===== src/rtl/gate_pwm_pkg.sv =====
// Shared types and constants for the buck gate PWM controller.
package gate_pwm_pkg;

  localparam int CNT_W_DEF = 16;

  typedef enum logic [1:0] {
    IDLE  = 2'd0,
    SOFT  = 2'd1,
    RUN   = 2'd2,
    FAULT = 2'd3
  } state_t;

  function automatic logic is_active(input state_t s);
    return (s == SOFT) || (s == RUN);
  endfunction

endpackage


===== src/rtl/pwm_counter.sv =====
// PWM period counter: counts 0..period_act-1, flags the terminal count and
// latches the clamped period at each wrap.
module pwm_counter
  import gate_pwm_pkg::*;
#(
  parameter int CNT_W = CNT_W_DEF
) (
  input  logic             clk,
  input  logic             rst_n,
  input  logic             run,
  input  logic [CNT_W-1:0] period,
  output logic [CNT_W-1:0] cnt,
  output logic [CNT_W-1:0] period_ld,
  output logic             tc
);

  localparam logic [CNT_W-1:0] MIN_PERIOD = CNT_W'(2);
  localparam logic [CNT_W-1:0] ONE        = CNT_W'(1);

  logic [CNT_W-1:0] period_act;

  // Periods below two would leave no room for both an on and an off count.
  assign period_ld = (period < MIN_PERIOD) ? MIN_PERIOD : period;
  assign tc        = (cnt == period_act - ONE);

  always_ff @(posedge clk or negedge rst_n) begin
    if (!rst_n) begin
      cnt        <= '0;
      period_act <= MIN_PERIOD;
    end else if (!run) begin
      cnt <= '0;
    end else if (tc) begin
      cnt        <= '0;
      period_act <= period_ld;
    end else begin
      cnt <= cnt + ONE;
    end
  end

endmodule


===== src/rtl/gate_pwm_ctrl.sv =====
// Buck gate PWM controller: soft-start / run / fault sequencing, duty shadow
// register with period-boundary update, and registered gate compare.
//
//   state | meaning
//   IDLE  | converter off, counter held at 0, gate low
//   SOFT  | duty ramps by SS_STEP per period up to the commanded duty
//   RUN   | gate on-time equals the active duty command
//   FAULT | tripped; gate low until en is dropped
module gate_pwm_ctrl
  import gate_pwm_pkg::*;
#(
  parameter int CNT_W   = CNT_W_DEF,
  parameter int SS_STEP = 16
) (
  input  logic             clk,
  input  logic             rst,
  input  logic             en,
  input  logic             fault,
  input  logic [CNT_W-1:0] period,
  input  logic [CNT_W-1:0] duty_cmd,
  input  logic             duty_valid,
  output logic             duty_ready,
  output logic             gate,
  output logic             cycle_start,
  output logic [1:0]       state_o
);

  logic [1:0]       rst_sync;
  logic             rst_n;
  state_t           state;
  state_t           state_nxt;
  logic [CNT_W-1:0] cnt;
  logic [CNT_W-1:0] period_ld;
  logic             tc;
  logic             run;
  logic             wrap;
  logic             xfer;
  logic [CNT_W-1:0] duty_act;
  logic [CNT_W-1:0] duty_ld;
  logic [CNT_W-1:0] shadow;
  logic             shadow_full;
  logic [CNT_W-1:0] limit;
  logic [CNT_W-1:0] limit_ld;
  logic [CNT_W:0]   limit_sum;
  logic [CNT_W-1:0] on_time;

  // Assert asynchronously, release two clk edges later.
  always_ff @(posedge clk or negedge rst) begin
    if (!rst) rst_sync <= 2'b00;
    else      rst_sync <= {rst_sync[0], 1'b1};
  end
  assign rst_n = rst_sync[1];

  // Counter only runs while both this and the next state drive the gate.
  assign run  = is_active(state) && is_active(state_nxt);
  assign wrap = run && tc;

  pwm_counter #(.CNT_W(CNT_W)) u_counter (
    .clk       (clk),
    .rst_n     (rst_n),
    .run       (run),
    .period    (period),
    .cnt       (cnt),
    .period_ld (period_ld),
    .tc        (tc)
  );

  assign duty_ready = !shadow_full;
  assign xfer       = duty_valid && !shadow_full;
  assign duty_ld    = !shadow_full ? duty_act :
                      (shadow > period_ld) ? period_ld : shadow;

  assign limit_sum = {1'b0, limit} + (CNT_W+1)'(SS_STEP);
  assign limit_ld  = limit_sum[CNT_W] ? '1 : limit_sum[CNT_W-1:0];
  assign on_time   = ((state == SOFT) && (limit < duty_act)) ? limit : duty_act;

  always_comb begin
    state_nxt = state;
    case (state)
      IDLE:    if (en && !fault) state_nxt = SOFT;
      SOFT: begin
        if (fault)                             state_nxt = FAULT;
        else if (!en)                          state_nxt = IDLE;
        else if (tc && (limit_ld >= duty_ld))  state_nxt = RUN;
      end
      RUN: begin
        if (fault)    state_nxt = FAULT;
        else if (!en) state_nxt = IDLE;
      end
      FAULT:   if (!en) state_nxt = IDLE;
      default: state_nxt = IDLE;
    endcase
  end

  always_ff @(posedge clk or negedge rst_n) begin
    if (!rst_n) begin
      state       <= IDLE;
      gate        <= 1'b0;
      cycle_start <= 1'b0;
      duty_act    <= '0;
      shadow      <= '0;
      shadow_full <= 1'b0;
      limit       <= '0;
    end else begin
      state       <= state_nxt;
      gate        <= run && (cnt < on_time);
      cycle_start <= run && (cnt == '0);
      if (wrap) duty_act <= duty_ld;
      // A transfer can only happen while empty, so it never collides with a drain.
      if (xfer) begin
        shadow      <= duty_cmd;
        shadow_full <= 1'b1;
      end else if (wrap) begin
        shadow_full <= 1'b0;
      end
      if (state != SOFT) limit <= '0;
      else if (wrap)     limit <= limit_ld;
    end
  end

  assign state_o = state;

endmodule


===== config.mk =====
export PLATFORM = asap7
export DESIGN_NAME = gate_pwm_ctrl
export DESIGN_NICKNAME = d
export VERILOG_FILES = /design/src/rtl/gate_pwm_pkg.sv /design/src/rtl/pwm_counter.sv /design/src/rtl/gate_pwm_ctrl.sv
export SDC_FILE = /design/constraint.sdc
export NUM_CORES = 1
export LEC_CHECK = 0
export ABC_AREA = 1
export ABC_CLOCK_PERIOD_IN_PS = 1205
export BUFFER_PORTS_ARGS = -buffer_cell BUFx3_ASAP7_75t_R
export CAP_MARGIN = 20
export CORE_ASPECT_RATIO = 0.75
export CORE_MARGIN = 3
export CORE_UTILIZATION = 50
export CORNER = TC
export CTS_BUF_LIST = BUFx16f_ASAP7_75t_R
export CTS_CLUSTER_SIZE = 8
export DETAILED_ROUTE_END_ITERATION = 10
export PLACE_DENSITY = 0.69
export REMOVE_ABC_BUFFERS = 1
export SLEW_MARGIN = 20
export SYNTH_ARGS = -nofsm -noshare
export SYNTH_HDL_FRONTEND = slang
export SYNTH_SLANG_ARGS = --single-unit
export TNS_END_PERCENT = 50

===== constraint.sdc =====
# times in ps, capacitances in fF
create_clock -name clk -period 1205 [get_ports clk]
set_clock_uncertainty 10 [all_clocks]
set_input_delay 120.5 -clock clk [delete_from_list [all_inputs] [get_ports clk]]
set_output_delay 120.5 -clock clk [all_outputs]
set_load 3 [all_outputs]

# == Word level (Yosys, flattened, before mapping) ==
# Cells that the tools add are included.
# totals
regBits,87
input_bits,37
output_inout_bits,5
word_cells,60
# classes
add_sub_neg,3
n_lt_le_gt_ge,5
n_eq_ne,7
muxes,18
n_reduce_logical,17
# op_table
op,n
16-bit two-way mux,9
16-bit less-than comparator,2
"16-bit by 5-bit adder with 17-bit output, second input constant",1
"16-bit by 1-bit adder with 16-bit output, second input constant",1
16-bit == test,1
16-bit >= comparator,1
16-bit greater-than comparator,1
16-bit zero test,1
"16-bit by 2-bit less-than comparator with 1-bit output, second input constant",1
"16-bit by 1-bit subtractor with 16-bit output, second input constant",1
2-bit two-way mux,6
1-bit logical AND,8
2-bit one-hot mux with 4 select lines,1
"2-bit == test, second input constant",3
"2-bit by 1-bit == test with 1-bit output, second input constant",2
2-bit nonzero test,2
1-bit zero test,2
2-bit zero test,1
1-bit logical OR,2
1-bit two-way mux,2
"2-bit by 1-bit != test with 1-bit output, second input constant",1
2-bit AND reduction,1

# == Depth between registers and ports, before layout ==
# Gate-level depths: netlist (run 1).
# depth
word_depth,17
ltp_mapped,25
depth_no_buf,24

# == Hierarchy ==
# From an unflattened synthesis (run 1), not the netlist that was laid out.
# hier_totals
hier_cells,984
area_unflattened_um2,122.428
# by_module_without_submodules
module,n_inst,cells_per_inst,area_each_um2,seq_area_each_um2
gate_pwm_ctrl,1,664,78.630,20.849
pwm_counter,1,320,43.798,12.131

# == Worst setup path after synthesis (run 1) ==
# Ideal clock, no wire load.
# synth_timing
kind,input -> register
from,input port period[15]
to,register state[1] (netlist: state_o[1])
setup_ps,27.8
arrival_ps,500.4
required_ps,1167.2
slack_ps,666.8
cell_stages,19
path_buffers,1
path_cell_list,NOR2x1 NAND2x1 NOR2x1 AOI21x1 NOR2x1 NOR2x1 AND4x1 AOI21x1 BUFx3 NAND2x1 AOI21x1 XOR2x2 AND2x2 NAND2x1 OAI21x1 NAND2x1 AOI21x1 AOI21x1 OAI21x1
# synth_between
elab_chain_cells,11
# synth_rtl
element,line,source
start: declaration,gate_pwm_ctrl.sv:19,"input logic [CNT_W-1:0] period,"
16-bit by 2-bit less-than comparator with 1-bit output,pwm_counter.sv:23,assign period_ld = (period < MIN_PERIOD) ? MIN_PERIOD : period;
16-bit two-way mux (*),pwm_counter.sv:23,
16-bit greater-than comparator,gate_pwm_ctrl.sv:71,(shadow > period_ld) ? period_ld : shadow;
16-bit two-way mux (*),gate_pwm_ctrl.sv:71,
16-bit two-way mux (*),gate_pwm_ctrl.sv:70,assign duty_ld = !shadow_full ? duty_act :
16-bit >= comparator (*),gate_pwm_ctrl.sv:84,else if (tc && (limit_ld >= duty_ld)) state_nxt = RUN;
1-bit logical AND (*),gate_pwm_ctrl.sv:84,
2-bit two-way mux (*),gate_pwm_ctrl.sv:84,
2-bit two-way mux (*),gate_pwm_ctrl.sv:83,else if (!en) state_nxt = IDLE;
2-bit two-way mux (*),gate_pwm_ctrl.sv:82,if (fault) state_nxt = FAULT;
2-bit one-hot mux with 4 select lines (*),gate_pwm_ctrl.sv:79,case (state)
via state_nxt[1],gate_pwm_ctrl.sv:31,state_t state_nxt;
end signal: assignment,gate_pwm_ctrl.sv:105,state <= state_nxt;
end: declaration,gate_pwm_ctrl.sv:30,state_t state;
# Mark *: on every way through the listed nets, which the timed path passes. The rest lies on a longest branch.
# A chain may end at the register's enable or synchronous reset.

# == Worst setup path after layout (run 1) ==
# layout_timing
from,register u_counter.period_act[1]
to,register u_counter.period_act[3]
# layout_between
elab_chain_cells,11
word_cells_on_any_way,12
classes_between,add/sub (1); eq/ne (3); mux (4); reduce/logical (4)
# layout_rtl
element,line,source
start: declaration,pwm_counter.sv:20,logic [CNT_W-1:0] period_act;
start signal: assignment,pwm_counter.sv:34,period_act <= period_ld;
16-bit by 1-bit subtractor with 16-bit output (*),pwm_counter.sv:24,assign tc = (cnt == period_act - ONE);
16-bit == test (*),pwm_counter.sv:24,
1-bit logical AND,gate_pwm_ctrl.sv:84,
2-bit two-way mux,gate_pwm_ctrl.sv:84,
2-bit two-way mux,gate_pwm_ctrl.sv:83,
2-bit two-way mux,gate_pwm_ctrl.sv:82,
2-bit one-hot mux with 4 select lines,gate_pwm_ctrl.sv:79,
2-bit by 1-bit == test with 1-bit output / 2-bit == test (equally long branches),gate_pwm_pkg.sv:14,return (s == SOFT) || (s == RUN);
1-bit logical OR,gate_pwm_pkg.sv:14,
1-bit logical AND,gate_pwm_ctrl.sv:55,assign run = is_active(state) && is_active(state_nxt);
2-bit AND reduction (no line) (*),n/a,
# Every way passes the cells marked *; elsewhere a longest branch is shown, timed or not.

==> results.json, run 1 <==
{
  "place.gp.congestion": 0.5626,
  "die_h_um": 19.13,
  "die_w_um": 23.50,
  "clock.fmax_mhz": 1537,
  "postCtsResizedCells": 0,
  "ys_seq_area_share_pct": 28.71,
  "cp.arrival_ps": 674,
  "netlist.area_leader.share_pct": 28.71,
  "post-cts-setup-buffer-count": 0,
  "synth_xor_area_share_pct": 7.273,
  "rows": 47,
  "num_vias": 8157,
  "grt_pass1_vias": 7220,
  "fillCellCount": 1235,
  "diodes": 0,
  "wl_m2_um": 1052,
  "finalSetupTns_ps": 0,
  "first_pass_iters": 3,
  "crit_buf_inv": 3,
  "cts.path.max_buffers": 2,
  "io_pins": 42,
  "die-area_um2": 449.5,
  "rr_endpoint": "u_counter.period_act[3]$_DFFE_PN0P_",
  "crit_top_cell": "NAND2x2",
  "dpl.hpwl_um": 1987,
  "drt_wl_total_um": 2482,
  "endpoint_kind": "flop",
  "placed_area_um2": 122.5,
  "route.m3.wl_um": 1108,
  "synth_async_sr_flop_share_pct": 100.0,
  "rsz0062_at_grt": "no",
  "htree_num_levels": 3,
  "syn_area_per_cell_um2": 0.1194,
  "cts_sinks": 87,
  "yosysMostFrequentCell": "INVx1",
  "r2r-start": "u_counter.period_act[1]$_DFFE_PN1P_",
  "slew_headroom_pct": 34.92,
  "clkLatencyLatePin_ps": 51,
  "vias_per_cell": 6.948,
  "slew_viol_final": 0,
  "clkTransAtPathRegs_ps": 13,
  "finalHoldViolations": 0,
  "overflow": 0,
  "cts_root_buf": "BUFx16f",
  "synth-seq-cells": 87,
  "r2r_setup_slack_ps": 554,
  "track_usage_pct": 6.633,
  "layout-drive-gt1-share_pct": 19.81,
  "synth_cell_types": 44,
  "setup_violations": 0,
  "cts_tree": "done",
  "rr_worst_depth": 18,
  "synthTopCellsByArea": "DFFASRHQNx1 (29%), NOR2x1 (11%), NAND2x1 (8.9%), AOI21x1 (6.8%), XOR2x2 (6.3%)",
  "synth_comb_area_leader": "simple AND/OR/NAND/NOR gates",
  "ant_nets": 0,
  "initial_core_util_pct": 51.89,
  "synthAdderAreaFrac_pct": 0.4570,
  "hold_path_end": "rst_sync[1]$_DFF_PN0_",
  "port_buffers": 41,
  "synth_cells": 962,
  "area_delta_synth_final_pct": 10.05,
  "routedWlPerCell_um": 2.114,
  "yosysTopAreaCell": "DFFASRHQNx1",
  "synth-simple-area-share_pct": 33.35,
  "synthFlopType": "DFFASRHQNx1",
  "status": "finished clean",
  "grt_first_pass_wirelength_um": 3856,
  "worstSetupPathType": "reg2reg",
  "grt_max_degree": 52,
  "critical_path.top_delay_family": "simple AND/OR/NAND/NOR gates",
  "cts_buffers": 9,
  "ir_drop_v": 0.001247,
  "drc_errors": 0,
  "stdcell_area_um2": 126.4,
  "synth_common_cells": "INVx1 (145), NOR2x1 (142), NAND2x1 (117)",
  "finalCriticalPeriod_ps": 650.6,
  "critPathMaxFanout": 51,
  "core_region_area_um2": 221.3,
  "cellPowerDensity_mw_per_mm2": 2937,
  "finalNetCount": 1112,
  "worstSetupStartpointType": "flop",
  "drt_iter0_markers": 194,
  "cap_violations": 0,
  "p_leak_uw": 0.1036,
  "hold_buffers": 0,
  "holdCritPathClass": "reg2reg",
  "hp-start": "rst_sync[0]$_DFF_PN0_",
  "worst_ep_required_time_ps": 1228,
  "slowest_stage": "DFFASRHQNx1",
  "hold_depth": 1,
  "tightest_slew_ps": 208.3,
  "synth_compound_area_share_pct": 21.79,
  "synthesis.area_um2": 114.9,
  "synth_warnings": 1,
  "wl_m4_um": 234,
  "fin_crit_sh_pct": 53.99,
  "path_cells": "AND3x4 > NAND2x2 > NOR2x2 > NAND2x2 > OR5x2 > NOR3x2 > AND3x4 > INVx3 > NAND2x2 > XOR2x1 > NOR2x1 > NAND3x1 > NOR2x2 > NAND2x2 > BUFx3 > INVx2 > NOR2x1 > AO21x1",
  "crit_path_max_incr_delay_ps": 66
}
flip-flops by register name, indices dropped and copies added, names as in the netlist:
name	cells
duty_act	16
limit	16
shadow	16
u_counter.cnt	16
u_counter.period_act	16
rst_sync	2
state_o	2
cycle_start	1
gate	1
shadow_full	1
layer usage:
| metal | share of wire, % | global-route usage [%] |
|---|---|---|
| M2 | 42 | 16.39 |
| M4 | 9.4 | 1.909 |
| M6 | 0 | 0 |
| M5 | 3.5 | 1.826 |
| M7 | 0 | 0 |
| M3 | 45 | 12.13 |
layout by cell type (no fill, tap or decap), drive strengths merged, types with 5 or more instances in the layout:
| cell type | count |
|---|---|
| AOI21 | 67 |
| XOR2 | 46 |
| OA21 | 17 |
| XNOR2 | 6 |
| AOI22 | 6 |
| OAI21 | 54 |
| NAND2 | 130 |
| AND3 | 40 |
| OA211 | 5 |
| AND2 | 25 |
| OR2 | 12 |
| NOR3 | 10 |
| BUF | 54 |
| TIEHI | 88 |
| NOR2 | 147 |
| OR3 | 16 |
| INV | 158 |
| DFFASRHQN | 87 |
| NAND3 | 7 |
| AO21 | 79 |
| AND4 | 9 |
report_power, final:
| part | switching, uW | leakage [uW] | internal [uW] |
|---|---|---|---|
| Clock | 42.6 | 0.00562 | 55.4 |
| Combinational | 117 | 0.0847 | 74.7 |
| Sequential | 13.1 | 0.0133 | 67.9 |
kinds of logic after synthesis:
kind of cell             Yosys count
XOR/XNOR                          52
AND/OR/NAND/NOR                  403
AO/OA/AOI/OAI                    233
buffers and inverters            182
flip-flops                        87
other                              1
adder cells (fa/ha/maj)            4
stage by stage:
stage | setup slack (ps) | hold WS (ps) | utilization, % | cells | power [uW]
finish | 554.4 | 36.82 | 57.11 | 1174 | 371.3
global route | 535.0 | 37.96 | 57.11 | 1174 | 385.0
CTS | 567.6 | 37.12 | 57.11 | 1174 | 371.8
detailed placement | 568.6 | 37.41 | 55.35 | 1158 | 273.9
global placement | 573.6 | 37.08 | 55.35 | 1158 | 272.8
floorplan | 607.0 | 36.63 | - | 1019 | 247.4
worst max path at each step:
stage / cells past startpoint / end / slack (ps) / start
final: 18 / u_counter.period_act[3]$_DFFE_PN0P_ / 554 / u_counter.period_act[1]$_DFFE_PN1P_
after global routing: 18 / u_counter.period_act[13]$_DFFE_PN0P_ / 535 / u_counter.period_act[1]$_DFFE_PN1P_
after CTS: 16 / gate$_DFF_PN0_ / 568 / limit[15]$_DFFE_PN0P_
after detailed placement: 16 / gate$_DFF_PN0_ / 569 / limit[15]$_DFFE_PN0P_
after global placement: 16 / gate$_DFF_PN0_ / 574 / limit[15]$_DFFE_PN0P_
after floorplan: 17 / limit[10]$_DFFE_PN0P_ / 607 / u_counter.period_act[1]$_DFFE_PN1P_
area by class of cell:
| type | instances | area [um^2] | area share (%) |
|---|---|---|---|
| clock buffer | 9 | 2.887 | 2.284 |
| clock inverter | 7 | 1.006 | 0.7958 |
| inverter | 152 | 6.794 | 5.375 |
| multi-input combinational | 692 | 72.21 | 57.13 |
| sequential | 87 | 32.98 | 26.09 |
| tap | 94 | 2.741 | 2.168 |
| tie | 88 | 3.849 | 3.045 |
| timing repair buffer | 45 | 3.937 | 3.114 |
(Power assumes the default switching activity.)
==> run 2, diff against run 1 <==
- ABC_CLOCK_PERIOD_IN_PS: 1205 -> 590
- PLACE_DENSITY: 0.69 -> 0.72
- clock period: 1205 -> 590 ps (I/O delays scaled with it)
==> results.json, run 2 (synthesis results as in run 1) <==
{
  "p_total_uw": 761.8,
  "grt_first_pass_wirelength_um": 3901,
  "area_delta_synth_final_pct": 11.39,
  "diodes": 0,
  "dp_slack_ps": 31.19,
  "cts.path.max_buffers": 2,
  "clock.fmax_mhz": 1797,
  "hold_buffers": 2,
  "drt_iter0_markers": 165,
  "critPathMaxFanout": 23,
  "die_h_um": 19.13,
  "core_region_area_um2": 221.3,
  "endpoint_kind": "flop",
  "htree_num_levels": 3,
  "die_w_um": 23.50,
  "layout-drive-gt1-share_pct": 20.91,
  "wl_m2_um": 1025,
  "vias_per_cell": 6.917,
  "cellPowerDensity_mw_per_mm2": 5954,
  "first_pass_iters": 4,
  "rr_endpoint": "state_o[1]$_DFF_PN0_",
  "port_buffers": 41,
  "p_leak_uw": 0.1061,
  "slew_headroom_pct": 53.45,
  "layout_common_cells": "INVx1 (144), NOR2x1 (142), NAND2x1 (117)",
  "setup_ws_ps": 33.42,
  "dpl.hpwl_um": 2037,
  "die-area_um2": 449.5,
  "final_common_cell": "INVx1",
  "tightest_slew_ps": 149.0,
  "cts_buffers": 9,
  "fillCellCount": 1229,
  "postCtsResizedCells": 0,
  "finalNetCount": 1127,
  "rsz0062_at_grt": "no",
  "cts_tree": "done",
  "wl_m4_um": 280,
  "finalCriticalPeriod_ps": 556.6,
  "place.gp.congestion": 0.5582,
  "routedWlPerCell_um": 2.105,
  "track_usage_pct": 6.705,
  "worst_ep_required_time_ps": 608,
  "r2r_setup_slack_ps": 33,
  "worstSetupStartpointType": "flop",
  "fin_crit_sh_pct": 94.34,
  "overflow": 0,
  "r2r-start": "shadow[12]$_DFFE_PN0P_",
  "drt_wl_total_um": 2503,
  "holdCritPathClass": "in2async",
  "initial_core_util_pct": 51.89,
  "grt_max_degree": 60,
  "drc_errors": 0,
  "setup_violations": 0,
  "grt_pass1_vias": 7423,
  "ant_nets": 0,
  "cap_violations": 0,
  "cts_root_buf": "BUFx16f",
  "num_vias": 8224,
  "ir_drop_v": 0.002519,
  "finalSetupTns_ps": 0,
  "worstSetupPathType": "reg2reg",
  "rows": 47,
  "finalHoldViolations": 0,
  "rr_worst_depth": 18,
  "cp.arrival_ps": 575,
  "slew_viol_final": 0,
  "post-cts-setup-buffer-count": 0,
  "cts_sinks": 87,
  "status": "finished clean",
  "route.m3.wl_um": 1120,
  "io_pins": 42,
  "clkTransAtPathRegs_ps": 14,
  "clkLatencyLatePin_ps": 51
}
==> run 2: cell types whose count changed in the layout (fill, tap and decap cells not counted) <==
cell and change:
BUFx2 +2, CKINVDCx5p33 +1, INVx3 -1, INVx2 +2
INVx4 +1, BUFx3 +10, INVx8 -1, BUFx6f +3
INVx6 -2
==> run 2: how the worst max path moves through the flow <==
stage | start | end | depth (start not counted)
final | shadow[12]$_DFFE_PN0P_ | state_o[1]$_DFF_PN0_ | 18
after global routing | limit[6]$_DFFE_PN0P_ | state_o[0]$_DFF_PN0_ | 20
after CTS | shadow[12]$_DFFE_PN0P_ | state_o[1]$_DFF_PN0_ | 18
after detailed placement | period[11] | state_o[0]$_DFF_PN0_ | 20
after global placement | period[9] | state_o[1]$_DFF_PN0_ | 21
after floorplan | u_counter.period_act[1]$_DFFE_PN1P_ | limit[10]$_DFFE_PN0P_ | 17
==> run 2: metal layers <==
layer | part of all wire [%] | GRT usage [%]
M4 | 11 | 2.242
M5 | 3.1 | 1.675
M7 | 0 | 0
M6 | 0 | 0
M2 | 41 | 16.57
M3 | 45 | 12.16
==> run 2: power by group <==
group | switching (uW) | internal, uW | leakage [uW] | total (uW)
logic | 244 | 160 | 0.0874 | 404
registers | 25.5 | 139 | 0.0133 | 164
clock network | 82.0 | 111 | 0.00541 | 193
==> run 2: metrics by stage <==
| step | hold slack (ps) | utilization, % | cell area [um^2] | std cells |
|---|---|---|---|---|
| finish | 15.82 | 57.80 | 127.9 | 1189 |
| global route | 13.22 | 57.80 | 127.9 | 1189 |
| CTS | 13.28 | 57.80 | 127.9 | 1189 |
| detailed placement | 37.78 | 55.94 | 123.8 | 1171 |
| global placement | 37.18 | 55.94 | 123.8 | 1171 |
| floorplan | 27.84 | - | 115.8 | 1019 |
==> run 2: layout make-up <==
class | instances | area [um^2] | area share [%]
tap | 94 | 2.741 | 2.142
sequential | 87 | 32.98 | 25.78
tie | 88 | 3.849 | 3.009
clock buffer | 9 | 2.887 | 2.256
clock inverter | 7 | 1.094 | 0.8547
timing repair buffer | 60 | 5.395 | 4.217
inverter | 152 | 6.780 | 5.299
multi-input combinational | 692 | 72.21 | 56.44
==> run 2: critical path: stages (launching register included) <==
cell and delay, ps:
DFFASRHQNx1 81, NAND2x1 40, AND4x1 40, NAND2x1 13, NOR3x1 26, AND3x1 33
NAND2x1 14, NAND2x2 56, OR2x2 42, AOI21x1 18, XOR2x2 39, NAND2x1 13
NOR2x1 15, NAND2x1 14, INVx1 12, NAND2x1 11, AOI21x1 15, AOI21x1 13
OAI21x1 13
